File: src/rtl/wash_actuator_executor.sv
// Washer actuator executor: queues the controller's phase pulses and runs each
// phase as a timed valve/heater/motor sequence. It also registers the sensor
// readiness flags that are returned to the controller.
module wash_actuator_executor #(
  parameter int unsigned CNT_W        = 16,
  parameter int unsigned FILL_TIMEOUT = 16,
  parameter int unsigned WASH_CYCLES  = 32,
  parameter int unsigned RINSE_CYCLES = 24,
  parameter int unsigned DRAIN_CYCLES = 8,
  parameter int unsigned SPIN_CYCLES  = 20,
  parameter int unsigned TEMP_TARGET  = 40,
  parameter int unsigned LOAD_MAX     = 70
) (
  input  logic       i_clk,
  input  logic       i_reset,
  input  logic       i_wash_enable,
  input  logic       i_rinse_enable,
  input  logic       i_spin_enable,
  input  logic       i_complete,
  input  logic       i_supply_ok,
  input  logic       i_level_full,
  input  logic [7:0] i_temp_c,
  input  logic [7:0] i_load_kg,
  input  logic       i_door_closed,
  output logic       o_water_ready,
  output logic       o_temp_ready,
  output logic       o_load_ready,
  output logic       o_fill_valve,
  output logic       o_drain_valve,
  output logic       o_heater_on,
  output logic       o_motor_on,
  output logic       o_motor_fast,
  output logic       o_door_lock,
  output logic       o_busy,
  output logic       o_phase_done,
  output logic       o_fault
);

  localparam int unsigned QDEPTH  = 4;
  localparam int unsigned PTR_W   = 2;
  localparam int unsigned QCNT_W  = 3;
  localparam int unsigned SENS_W  = 8;

  typedef enum logic [1:0] {OP_WASH, OP_RINSE, OP_SPIN, OP_DONE} op_e;
  typedef enum logic [2:0] {S_IDLE, S_FILL, S_AGITATE, S_DRAIN, S_SPIN, S_FAULT} state_e;

  state_e              r_state;
  logic [CNT_W-1:0]    r_timer;
  logic                r_kind_wash;
  op_e                 r_q [QDEPTH];
  logic [PTR_W-1:0]    r_wr_ptr, r_rd_ptr;
  logic [QCNT_W-1:0]   r_count;
  logic r_water_ready, r_temp_ready, r_load_ready;
  logic r_fill_valve, r_drain_valve, r_heater_on, r_motor_on, r_motor_fast;
  logic r_door_lock, r_busy, r_phase_done, r_fault;

  state_e              w_state_nxt;
  logic [CNT_W-1:0]    w_timer_nxt;
  logic                w_kind_wash_nxt, w_lock_nxt, w_done_nxt;
  logic                w_pop, w_push, w_fill_to, w_overflow, w_multi_err, w_fault_set;
  logic [QCNT_W-1:0]   w_count_nxt;
  logic [2:0]          w_cmd_sum;
  logic                w_one_cmd, w_q_full;
  op_e                 w_cmd_op, w_head;

  // Decode the command inputs into a single opcode and a legality flag
  always_comb begin
    w_cmd_sum = 3'(i_wash_enable) + 3'(i_rinse_enable) + 3'(i_spin_enable) + 3'(i_complete);
    w_one_cmd = (w_cmd_sum == 3'd1);
    w_cmd_op  = OP_DONE;
    if (i_wash_enable)       w_cmd_op = OP_WASH;
    else if (i_rinse_enable) w_cmd_op = OP_RINSE;
    else if (i_spin_enable)  w_cmd_op = OP_SPIN;
    w_q_full  = (r_count == QCNT_W'(QDEPTH));
    w_head    = r_q[r_rd_ptr];
  end

  // Next-state, timer, queue handshake and fault detection
  always_comb begin
    w_state_nxt     = r_state;
    w_timer_nxt     = r_timer;
    w_kind_wash_nxt = r_kind_wash;
    w_lock_nxt      = r_door_lock;
    w_done_nxt      = 1'b0;
    w_pop           = 1'b0;
    w_fill_to       = 1'b0;
    case (r_state)
      S_IDLE: begin
        if (r_count != '0) begin
          w_pop = 1'b1;
          case (w_head)
            OP_WASH, OP_RINSE: begin
              w_state_nxt     = S_FILL;
              w_kind_wash_nxt = (w_head == OP_WASH);
              w_timer_nxt     = CNT_W'(FILL_TIMEOUT - 1);
              w_lock_nxt      = 1'b1;
            end
            OP_SPIN: begin
              w_state_nxt = S_SPIN;
              w_timer_nxt = CNT_W'(SPIN_CYCLES - 1);
              w_lock_nxt  = 1'b1;
            end
            default: w_lock_nxt = 1'b0;
          endcase
        end
      end
      S_FILL: begin
        if (i_level_full) begin
          w_state_nxt = S_AGITATE;
          w_timer_nxt = r_kind_wash ? CNT_W'(WASH_CYCLES - 1) : CNT_W'(RINSE_CYCLES - 1);
        end else if (r_timer == '0) begin
          w_fill_to = 1'b1;
        end else begin
          w_timer_nxt = r_timer - CNT_W'(1);
        end
      end
      S_AGITATE: begin
        if (r_timer == '0) begin
          w_state_nxt = S_DRAIN;
          w_timer_nxt = CNT_W'(DRAIN_CYCLES - 1);
        end else begin
          w_timer_nxt = r_timer - CNT_W'(1);
        end
      end
      S_DRAIN, S_SPIN: begin
        if (r_timer == '0) begin
          w_state_nxt = S_IDLE;
          w_done_nxt  = 1'b1;
        end else begin
          w_timer_nxt = r_timer - CNT_W'(1);
        end
      end
      default: w_state_nxt = S_FAULT;
    endcase

    // Commands are silently ignored once in FAULT
    w_overflow  = (r_state != S_FAULT) && w_one_cmd && w_q_full && !w_pop;
    w_multi_err = (r_state != S_FAULT) && (w_cmd_sum > 3'd1);
    w_fault_set = w_fill_to || w_overflow || w_multi_err;
    w_push      = (r_state != S_FAULT) && w_one_cmd && (!w_q_full || w_pop) && !w_fault_set;

    if (w_fault_set) begin
      w_state_nxt = S_FAULT;
      w_timer_nxt = '0;
      w_lock_nxt  = 1'b1;
      w_done_nxt  = 1'b0;
      w_count_nxt = '0;
    end else begin
      w_count_nxt = r_count + QCNT_W'(w_push) - QCNT_W'(w_pop);
    end
  end

  // Queue storage, written only on an accepted push
  always_ff @(posedge i_clk) begin
    if (w_push) r_q[r_wr_ptr] <= w_cmd_op;
  end

  // State, timer, queue pointers and Moore-decoded registered outputs
  always_ff @(posedge i_clk) begin
    if (i_reset) begin
      r_state       <= S_IDLE;
      r_timer       <= '0;
      r_kind_wash   <= 1'b0;
      r_wr_ptr      <= '0;
      r_rd_ptr      <= '0;
      r_count       <= '0;
      r_fill_valve  <= 1'b0;
      r_drain_valve <= 1'b0;
      r_heater_on   <= 1'b0;
      r_motor_on    <= 1'b0;
      r_motor_fast  <= 1'b0;
      r_door_lock   <= 1'b0;
      r_busy        <= 1'b0;
      r_phase_done  <= 1'b0;
      r_fault       <= 1'b0;
    end else begin
      r_state     <= w_state_nxt;
      r_timer     <= w_timer_nxt;
      r_kind_wash <= w_kind_wash_nxt;
      r_count     <= w_count_nxt;
      if (w_fault_set) begin
        r_wr_ptr <= '0;
        r_rd_ptr <= '0;
      end else begin
        if (w_push) r_wr_ptr <= r_wr_ptr + PTR_W'(1);
        if (w_pop)  r_rd_ptr <= r_rd_ptr + PTR_W'(1);
      end
      r_fill_valve  <= (w_state_nxt == S_FILL);
      r_drain_valve <= (w_state_nxt == S_DRAIN) || (w_state_nxt == S_SPIN) || (w_state_nxt == S_FAULT);
      r_heater_on   <= ((w_state_nxt == S_FILL) || (w_state_nxt == S_AGITATE)) && w_kind_wash_nxt;
      r_motor_on    <= (w_state_nxt == S_AGITATE) || (w_state_nxt == S_SPIN);
      r_motor_fast  <= (w_state_nxt == S_SPIN);
      r_door_lock   <= w_lock_nxt;
      r_busy        <= (w_state_nxt != S_IDLE) || (w_count_nxt != '0);
      r_phase_done  <= w_done_nxt;
      r_fault       <= r_fault || w_fault_set;
    end
  end

  // Sensor readiness flags, one cycle behind the raw inputs in every state
  always_ff @(posedge i_clk) begin
    if (i_reset) begin
      r_water_ready <= 1'b0;
      r_temp_ready  <= 1'b0;
      r_load_ready  <= 1'b0;
    end else begin
      r_water_ready <= i_supply_ok;
      r_temp_ready  <= (i_temp_c >= SENS_W'(TEMP_TARGET));
      r_load_ready  <= i_door_closed && (i_load_kg != '0) && (i_load_kg <= SENS_W'(LOAD_MAX));
    end
  end

  assign o_water_ready = r_water_ready;
  assign o_temp_ready  = r_temp_ready;
  assign o_load_ready  = r_load_ready;
  assign o_fill_valve  = r_fill_valve;
  assign o_drain_valve = r_drain_valve;
  assign o_heater_on   = r_heater_on;
  assign o_motor_on    = r_motor_on;
  assign o_motor_fast  = r_motor_fast;
  assign o_door_lock   = r_door_lock;
  assign o_busy        = r_busy;
  assign o_phase_done  = r_phase_done;
  assign o_fault       = r_fault;

endmodule

File: config.mk
export PLATFORM = ihp-sg13g2
export DESIGN_NAME = wash_actuator_executor
export DESIGN_NICKNAME = d
export VERILOG_FILES = /design/src/rtl/wash_actuator_executor.sv
export SDC_FILE = /design/constraint.sdc
export NUM_CORES = 1
export LEC_CHECK = 0
export BUFFER_PORTS_ARGS = -buffer_cell sg13g2_buf_1
export CORE_MARGIN = 22
export CORE_UTILIZATION = 58
export CTS_CLUSTER_DIAMETER = 80
export DETAILED_ROUTE_END_ITERATION = 8
export PLACE_DENSITY = 0.88
export SYNTH_ARGS = -nofsm -noshare
export SYNTH_HDL_FRONTEND = slang
export SYNTH_SLANG_ARGS = --single-unit
File: constraint.sdc
create_clock -name i_clk -period 1.7 [get_ports i_clk]
set_input_delay 0.34 -clock i_clk [delete_from_list [all_inputs] [get_ports i_clk]]
set_output_delay 0.34 -clock i_clk [all_outputs]
set_load 0.03 [all_outputs]
==> out/results.txt, run 1 <==
clock tree sinks - 49
CTS resizes - 0
RSZ-0062 raised after global routing - false
Crit. End Element - register
Req. time, crit path - 1820 ps
Routed WL per cell - 19.54 um
Synth cell types - 36
max cap viols - 0
Layout Nets - 419
worst vdd ir - 5.654 mV
max-fanout violation count - 0
die area - 18320 um^2
initial antenna violation count - 0
# IOs - 37
placer congestion estimate - 0.5204
Final Hold Vio Count - 0
Max Clock Freq - 0.6414 GHz
switching pwr - 0.7455 mW
number of vias per cell - 5.519
setup tns final - 0 ps
Post-Syn Area - 4841 um^2
relative max-transition margin - 0.8947
internal cell power - 2.218 mW
1st-pass router iterations - 4
layout cell share with drive strength beyond 1 - 0.07018
Total Power - 2.963 mW
# port buffers - 33
CTS Buf Count - 9
GRT Util Overall - 0.06309
CTS max path bufs - 2
clk root buf - buf_4
CTS tree - done
worst-path cell chain - or4_1 -> nor3_1 -> and2_1 -> xnor2_1 -> a221oi_1 -> buf_2 -> nand2_1 -> nor2_1
Combinational Power Share - 0.252
clock slew at reported path FFs - 50 ps
CP Max Fanout - 5
CP top delay family - simple AND/OR/NAND/NOR gates
Synth Warn # - 1
Pwr Density - 522.3 nW/um^2
status - finished, final reports clean
Gate Count Post-Synth - 286
clock latency on the worst-skew pair - 230 ps
leakage - 166.1 nW
worst path bufs/invs - 1
vias - 2202
sequential area share after synthesis - 0.4959
Final setup viols - 0
die height - 135.4 um
clock share of power - 0.155
Worst EP arrival - 1670 ps
Reg area - 2400 um^2
DR iter-0 viols - 104
Synth Register Bits - 49
DP HPWL - 6237 um
Antenna diodes - 0
clk_skew - 4.006 ps
total grt overflow - 0
vias in the first global route - 2251
worst slew pin tran - 263.9 ps
WS Path Type - register to register
row count - 23
Pins Over Slew Limit - 0
H-tree level count - 3
Worst Hold Class - input pin to register
part of the cycle the worst path needs - 0.9172
area of the multi-input gates - 2263 um^2
Syn Area/Cell - 16.93 um^2
Die Wd - 135.4 um
number of well taps - 0
largest net degree at the start of global routing - 9
sw frac - 0.2516
slowest CP cell - a221oi_1
detailed-route DRC error count - 0
min Tclk post-route - 1559 ps
Initial Util - 0.6105
Area Overhead vs Synth - 17.20%
CP max stage delay - 240 ps
CP Launch Type - register
Reg power frac - 0.593
ANT nets after route - 0
Routed WL - 7795 um
# fillers - 378
Core Area - 7929 um^2
first-pass GRT wire length - 12840 um
[final timing paths]
kind               startpoint  depth (start not counted)             to  slack, ps
setup / recovery  r_timer[10]                          8     o_motor_on        140
hold / removal    i_supply_ok                          2  o_water_ready        250
setup reg to reg  r_timer[10]                          8     o_motor_on        140
hold reg to reg   r_timer[15]                          2    r_timer[15]        280
[worst reg2reg max path, stage by stage (launching register included)]
cell	delay (ps)
dfrbpq_1	200
or4_1	200
nor3_1	220
and2_1	220
xnor2_1	90
a221oi_1	240
buf_2	150
nand2_1	70
nor2_1	50
[cells in the mapped netlist, drive strengths merged]
library cell	instances	area share
or2	8	0.015
inv	14	0.016
o21ai	16	0.030
xnor2	13	0.039
mux2	8	0.030
nor2b	7	0.014
nand3	6	0.011
nand2b	12	0.022
or3	2	0.0052
a22oi	5	0.011
nor3	16	0.031
dfrbpq	49	0.50
nand4	2	0.0045
tiehi	1	0.0015
a221oi	8	0.024
buf	7	0.019
nor4	6	0.016
xor2	4	0.012
nand3b	3	0.0079
a21oi	23	0.046
nor2	36	0.060
and4	1	0.0030
or4	1	0.0030
and2	7	0.013
nand2	23	0.037
a21o	6	0.016
mux4	2	0.016
[final cells by class]
cell class / count / area share
clock buffer: 9 / 0.02303
timing repair buffer: 56 / 0.07227
tie: 49 / 0.06268
clock inverter: 7 / 0.006716
inverter: 14 / 0.01343
sequential: 49 / 0.4231
multi-input combinational: 215 / 0.3988
[registers in the layout, indices dropped and copies added (netlist names), named ones only]
register,count
r_timer,16
r_q,8
r_count,3
r_state,3
r_rd_ptr,2
r_wr_ptr,2
o_busy,1
o_door_lock,1
o_drain_valve,1
o_fault,1
o_fill_valve,1
o_heater_on,1
o_load_ready,1
o_motor_fast,1
o_motor_on,1
o_phase_done,1
o_temp_ready,1
o_water_ready,1
r_kind_wash,1
[metal layers]
metal | wire length (um) | GRT usage
Metal2 | 4289 | 0.1708
Metal3 | 3235 | 0.08978
Metal4 | 239 | 0.002899
Metal5 | 32 | 0
[what timing repair did]
action                                 4_1_cts  5_1_grt
setup endpoints to repair                    0        1
setup buffers                                0        1
endpoints found under the hold margin        0        0
hold buffers                                 0        0
[logic make-up (layout without fill, tap and decap cells)]
logic type / Yosys count / in the layout / share of synthesized area
AND/OR/NAND/NOR: 130 / 130 / 0.2433
AO/OA/AOI/OAI: 58 / 58 / 0.1274
flip-flops: 49 / 49 / 0.4959
buffers and inverters: 21 / 86 / 0.03523
XOR/XNOR: 17 / 17 / 0.05098
multiplexers: 10 / 10 / 0.04573
other: 1 / 49 / 0.001499
[through the flow]
stage                     hold slack (ps)  instance area (um^2)  instances    util  worst slack, ps
final                               247.9                  5674        399  0.7156            140.8
after CTS                           234.8                  5665        398  0.7144            138.1
after global placement              267.6                  5496        382  0.6931            83.01
after detailed placement            271.2                  5496        382  0.6931            33.25
after floorplan                     255.3                  5189        334       -            240.2
after global routing                225.2                  5674        399  0.7156            5.708
[power by group through the flow]
stage / logic (mW) / registers (mW) / clock network (mW)
floorplan: 0.559 / 1.79 / 0
global placement: 0.724 / 1.77 / 0
detailed placement: 0.737 / 1.78 / 0
CTS: 0.741 / 1.76 / 0.477
global route: 0.824 / 1.76 / 0.513
finish: 0.747 / 1.76 / 0.459
[layout by cell type (no fill, tap or decap)]
master,instances
and4_1,1
nor2b_2,1
nand2_1,20
or4_1,1
nor2_2,8
buf_2,2
buf_4,9
xor2_1,4
nor4_2,1
or3_1,2
a221oi_1,8
nor3_2,1
nor2b_1,6
or2_1,8
a22oi_1,5
mux2_1,8
nor3_1,15
nor2_1,28
nand3_1,6
nand3b_1,3
a21oi_2,3
buf_1,54
inv_1,21
mux4_1,2
nand2b_1,12
nand2_2,3
a21oi_1,20
and2_1,7
nor4_1,5
nand4_1,2
a21o_1,6
dfrbpq_1,49
xnor2_1,13
tiehi,49
o21ai_1,16
Note: power is estimated with default switching activity, not from simulation.
==> inputs of run 2 (changes only) <==
- CORE_ASPECT_RATIO: not set -> 1.25
==> run 2 against run 1 <==
Against the previous run: clock skew down 1.7 ps; fmax is 0.68% higher; global-route usage decreased by 0.13 points; core utilization shrank 0.92 points; sequential power about the same; critical endpoint is now o_fill_valve; largest power group unchanged; highest routed layer unchanged.
==> out/results.txt, run 2 (same netlist as run 1, synthesis figures left out) <==
CTS Hold Bufs - 0 (unchanged)
max cap viols - 0 (unchanged)
Final Cell Area - 5665 um^2 (-0.16%)
CP Max Fanout - 7 (+2)
H-tree level count - 3 (unchanged)
Regs by FF count - r_timer (16), r_q (8)
worst vdd ir - 17.59 mV (+210%)
# port buffers - 33 (unchanged)
setup tns final - 0 ps (unchanged)
initial antenna violation count - 0 (unchanged)
layout cell share with drive strength beyond 1 - 0.07053 (+0.0003535)
internal cell power - 2.220 mW (+0.12%)
die area - 18370 um^2 (+0.27%)
final core occ - 0.7063 (-0.009226)
Final Hold Vio Count - 0 (unchanged)
GRT Util Overall - 0.06180 (-0.001298)
Core Area - 8020 um^2 (+1.1%)
commonest non-fill, non-tap cell in the layout - buf_1
RSZ-0062 raised after global routing - false
clock slew at reported path FFs - 50 ps (about the same)
Biggest register - r_timer
relative max-transition margin - 0.9033 (+0.008578)
Reg power frac - 0.592 (about the same)
critical path depth - 8 (unchanged)
Crit. End Element - register
worst-path cell chain - inv_1 -> nor2_1 -> a22oi_1 -> a22oi_1 -> buf_1 -> and2_1 -> nor2b_1 -> and2_1
Layout Nets - 417 (-0.48%)
# IOs - 37 (unchanged)
max reg flops - 16 (unchanged)
Die Wd - 125.7 um (-7.1%)
crit path to - o_fill_valve
CP top delay family - simple AND/OR/NAND/NOR gates
Initial Util - 0.6036 (-0.006906)
clk_skew - 2.292 ps (-1.715 ps)
switching pwr - 0.7513 mW (+0.79%)
largest net degree at the start of global routing - 9 (unchanged)
CP max stage delay - 280 ps (+40 ps)
DR iter-0 viols - 202 (+94%)
CTS max path bufs - 2 (unchanged)
Pins Over Slew Limit - 0 (unchanged)
CTS resizes - 0 (unchanged)
sw frac - 0.2528 (+0.001247)
reg2reg end - o_fill_valve
WS Path Type - register to register
Routed WL - 7972 um (+2.3%)
Area Overhead vs Synth - 17.02%
row count - 26 (+13%)
clock latency on the worst-skew pair - 230 ps (about the same)
placer congestion estimate - 0.5232 (+0.54%)
Pwr Density - 524.6 nW/um^2 (+0.45%)
detailed-route DRC error count - 0 (unchanged)
r2r startpoint - r_state[0]
vias - 2272 (+3.2%)
first-pass GRT wire length - 12900 um (+0.45%)
Metal3 wire len - 3039 um (-6.1%)
cells on worst reg2reg path - 8 (unchanged)
setup slack, reg-to-reg - 150 ps (about the same)
1st-pass router iterations - 4 (unchanged)
Antenna diodes - 0 (unchanged)
Hold Slack - 255.6 ps (+7.669 ps)
CTS tree - done
worst slew pin tran - 242.4 ps (-21.51 ps)
number of well taps - 0 (unchanged)
worst path bufs/invs - 2 (+1)
status - finished, final reports clean
Req. time, crit path - 1810 ps (about the same)
Final setup viols - 0 (unchanged)
clk root buf - buf_4
clock share of power - 0.153 (-0.002)
Area after DPL - 5450 um^2 (-0.83%)
vias in the first global route - 2125 (-5.6%)
Worst EP arrival - 1660 ps (about the same)
CTS Buf Count - 9 (unchanged)
max-fanout violation count - 0 (unchanged)
Metal4 WL - 517 um (+120%)
Combinational Power Share - 0.255 (+0.003)
min Tclk post-route - 1549 ps (-10.46 ps)
commonest cells after routing, fill and taps aside - buf_1 (52), dfrbpq_1 (49), tiehi (49)
part of the cycle the worst path needs - 0.9110 (-0.006151)
number of vias per cell - 5.723 (+3.7%)
ANT nets after route - 0 (unchanged)
slowest CP cell - dfrbpq_1
Worst Hold Class - input pin to register
CP Launch Type - register
die height - 146.1 um (+8.0%)
crit path from - r_state[0]
Max Clock Freq - 0.6457 GHz (+0.68%)
Routed WL per cell - 20.08 um (+2.8%)
DP HPWL - 6313 um (+1.2%)
clock tree sinks - 49 (unchanged)
total grt overflow - 0 (unchanged)
DRT Metal2 WL - 4388 um (+2.3%)
leakage - 169.9 nW (+2.3%)
[run 2: changes by cell type in the layout (fill, tap and decap cells not counted), sizes merged]
cell / previous run / this run
buf: 65 / 63
[run 2: per-layer routing]
| metal | vias up | global-route usage | share of wire |
|---|---|---|---|
| Metal4 | 3 | 0 | 0.065 |
| Metal2 | 1000 | 0.1736 | 0.55 |
| Metal5 | - | 0 | 0.0034 |
| Metal3 | 70 | 0.08450 | 0.38 |
| Metal1 | 1199 | - | - |
[run 2: worst min-delay path by stage]
stage / to / startpoint / depth (start not counted)
CTS: o_water_ready / i_supply_ok / 2
global placement: r_timer[15] / r_timer[15] / 2
finish: o_water_ready / i_supply_ok / 2
floorplan: r_timer[15] / r_timer[15] / 2
global route: o_water_ready / i_supply_ok / 2
detailed placement: r_timer[15] / r_timer[15] / 2
[run 2: worst reg2reg max path, delay by kind of cell, from the launching register on]
family                 cells  stage delay, ps
and+or+nand+nor            4             580
AOI/OAI and AO/OA          2             320
DFF                        1             280
buffers and inverters      2             260
[run 2: what timing repair did]
item | CTS | global route
setup buffers | 0 | 5
endpoints found under the hold margin | 0 | 0
setup endpoints to repair | 0 | 3
[run 2: metrics by stage]
stage	std cells	power [mW]	setup slack, ps
finish	397	2.972	151.3
global route	397	3.113	20.79
CTS	392	2.971	110.2
detailed placement	376	2.515	61.83
global placement	376	2.495	106.5
floorplan	334	2.349	240.2
[run 2: layout make-up]
type	count	area [um^2]
clock inverter	7	38.10
inverter	14	76.20
tie	49	355.6
fill	394	2355
timing repair buffer	54	401.0
multi-input combinational	215	2263
clock buffer	9	130.6
sequential	49	2400
[run 2: power by group through the flow]
stage                     Sequential (mW)  Clock, mW  Combinational, mW
final                                1.76      0.456              0.757
after global routing                 1.77      0.514              0.833
after CTS                            1.76      0.473              0.739
after detailed placement             1.78          0              0.734
after global placement               1.78          0              0.719
after floorplan                      1.79          0              0.559
==> inputs of run 3 (changes only) <==
==> constraint.sdc (replaced) <==
create_clock -name i_clk -period 1.7 [get_ports i_clk]
set_input_delay 0.17 -clock i_clk [delete_from_list [all_inputs] [get_ports i_clk]]
set_output_delay 0.17 -clock i_clk [all_outputs]
set_load 0.03 [all_outputs]
==> run 3 against run 2 <==
Against the previous run: power decreased by 0.29%; clock power about the same; via count decreased by 1.5%; clock skew increased by 1.1 ps; core utilization decreased by 0.36 points; wire length increased by 1.1%; critical path depth decreased by 1; critical path type unchanged; cell count decreased by 1.5%; largest power group unchanged; fmax decreased by 1.6%; flip-flop and latch count unchanged; hold slack got worse by 170 ps; die area unchanged.
==> out/results.txt, run 3 (same netlist as run 1, synthesis figures left out) <==
Req. time, crit path - 1820 ps (about the same)
clock share of power - 0.154 (about the same)
CTS tree - done
most used cell, CP - xnor2_1
RSZ-0062 raised after global routing - false
H-tree level count - 3 (unchanged)
largest net degree at the start of global routing - 9 (unchanged)
CTS resizes - 0 (unchanged)
CTS Hold Bufs - 0 (unchanged)
Pwr Density - 525.8 nW/um^2 (+0.23%)
Layout Nets - 411 (-1.4%)
Crit. End Element - register
WS Path Type - register to register
die area - 18370 um^2 (unchanged)
Core Area - 8020 um^2 (unchanged)
row count - 26 (unchanged)
worst path bufs/invs - 0 (-2)
detailed-route DRC error count - 0 (unchanged)
worst vdd ir - 4.173 mV (-76%)
Final setup viols - 0 (unchanged)
Post-CTS Setup Bufs - 0 (unchanged)
layout cell share with drive strength beyond 1 - 0.07161 (+0.001082)
CP Max Fanout - 8 (+1)
post-route worst setup slack - 126.6 ps (-24.66 ps)
# IOs - 37 (unchanged)
clock slew at reported path FFs - 50 ps (about the same)
CTS Buf Count - 9 (unchanged)
Antenna diodes - 0 (unchanged)
leakage - 173.2 nW (+2.0%)
die height - 146.1 um (unchanged)
vias in the first global route - 2198 (+3.4%)
Worst Hold Class - input pin to register
first-pass GRT wire length - 13190 um (+2.2%)
max cap viols - 0 (unchanged)
clock latency on the worst-skew pair - 230 ps (about the same)
Max Clock Freq - 0.6356 GHz (-1.6%)
Area after DPL - 5452 um^2 (about the same)
setup slack, reg-to-reg - 130 ps (-20 ps)
Worst EP arrival - 1690 ps (+30 ps)
internal cell power - 2.217 mW (-0.16%)
clk root buf - buf_4
Initial Util - 0.6036 (unchanged)
status - finished, final reports clean
worst slew pin tran - 270.1 ps (+27.69 ps)
Area Overhead vs Synth - 16.42%
Combinational Power Share - 0.253 (-0.002)
Final Cell Area - 5636 um^2 (-0.51%)
CP top delay family - simple AND/OR/NAND/NOR gates
setup tns final - 0 ps (unchanged)
slowest CP cell - nor2b_2
max-fanout violation count - 0 (unchanged)
sw frac - 0.2519 (-0.0009686)
Reg power frac - 0.593 (about the same)
number of well taps - 0 (unchanged)
Biggest register - r_timer
Place WS - 137.4 ps (+75.57 ps)
total grt overflow - 0 (unchanged)
DR iter-0 viols - 163 (-19%)
clk_skew - 3.358 ps (+1.067 ps)
vias - 2238 (-1.5%)
ANT nets after route - 0 (unchanged)
switching pwr - 0.7463 mW (-0.67%)
number of vias per cell - 5.724 (about the same)
commonest cells after routing, fill and taps aside - dfrbpq_1 (49), tiehi (49), buf_1 (46)
CP max stage delay - 270 ps (about the same)
Regs by FF count - r_timer (16), r_q (8)
Routed WL - 8060 um (+1.1%)
relative max-transition margin - 0.8923 (-0.01104)
CTS max path bufs - 2 (unchanged)
initial antenna violation count - 0 (unchanged)
GRT Util Overall - 0.06400 (+0.002209)
worst-path cell chain - nor3_2 -> nor2b_2 -> xnor2_1 -> xnor2_1 -> a221oi_1 -> nand3b_1 -> a21o_1
Final Hold Vio Count - 0 (unchanged)
clock tree sinks - 49 (unchanged)
DP HPWL - 6536 um (+3.5%)
CP Launch Type - register
min Tclk post-route - 1573 ps (+24.66 ps)
1st-pass router iterations - 4 (unchanged)
# fillers - 390 (-1.0%)
# port buffers - 33 (unchanged)
Pins Over Slew Limit - 0 (unchanged)
Die Wd - 125.7 um (unchanged)
part of the cycle the worst path needs - 0.9255 (+0.01451)
Routed WL per cell - 20.61 um (+2.7%)
placer congestion estimate - 0.5202 (-0.57%)
max reg flops - 16 (unchanged)
[run 3: final timing paths]
path / startpoint / to / cells after the start
hold / removal: i_supply_ok / o_water_ready / 2
setup / recovery: r_state[1] / o_busy / 7
hold reg to reg: r_timer[15] / r_timer[15] / 2
setup reg to reg: r_state[1] / o_busy / 7
[run 3: area by class of cell]
class	instances	area [um^2]	area share
Sequential cell	49	2400	0.4259
Timing Repair Buffer	48	372.0	0.06600
Tie cell	49	355.6	0.06310
Multi-Input combinational cell	215	2263	0.4015
Clock buffer	9	130.6	0.02318
Clock inverter	7	38.10	0.006761
Inverter	14	76.20	0.01352
[run 3: layer usage]
metal | routed length [um] | part of all wire | track usage | up-vias
Metal5 | 29 | 0.0036 | 0 | -
Metal4 | 480 | 0.060 | 0 | 2
Metal3 | 2984 | 0.37 | 0.08372 | 82
Metal2 | 4565 | 0.57 | 0.1847 | 963
Metal1 | - | - | - | 1191
[run 3: power by group through the flow]
stage	combinational, mW	sequential (mW)	clock (mW)
after global routing	0.830	1.77	0.512
after CTS	0.741	1.76	0.475
final	0.750	1.76	0.455
after global placement	0.720	1.77	0
after floorplan	0.559	1.79	0
after detailed placement	0.736	1.78	0
[run 3: through the flow]
| stage | utilization | power (mW) | hold slack, ps | cells |
|---|---|---|---|---|
| 2_1_floorplan | - | 2.349 | 250.4 | 334 |
| 3_3_place_gp | 0.6799 | 2.495 | 267.7 | 374 |
| 3_5_place_dp | 0.6799 | 2.517 | 277.6 | 374 |
| 4_1_cts | 0.7009 | 2.973 | 67.19 | 390 |
| 5_1_grt | 0.7027 | 3.108 | 54.00 | 391 |
| 6_report | 0.7027 | 2.963 | 86.67 | 391 |
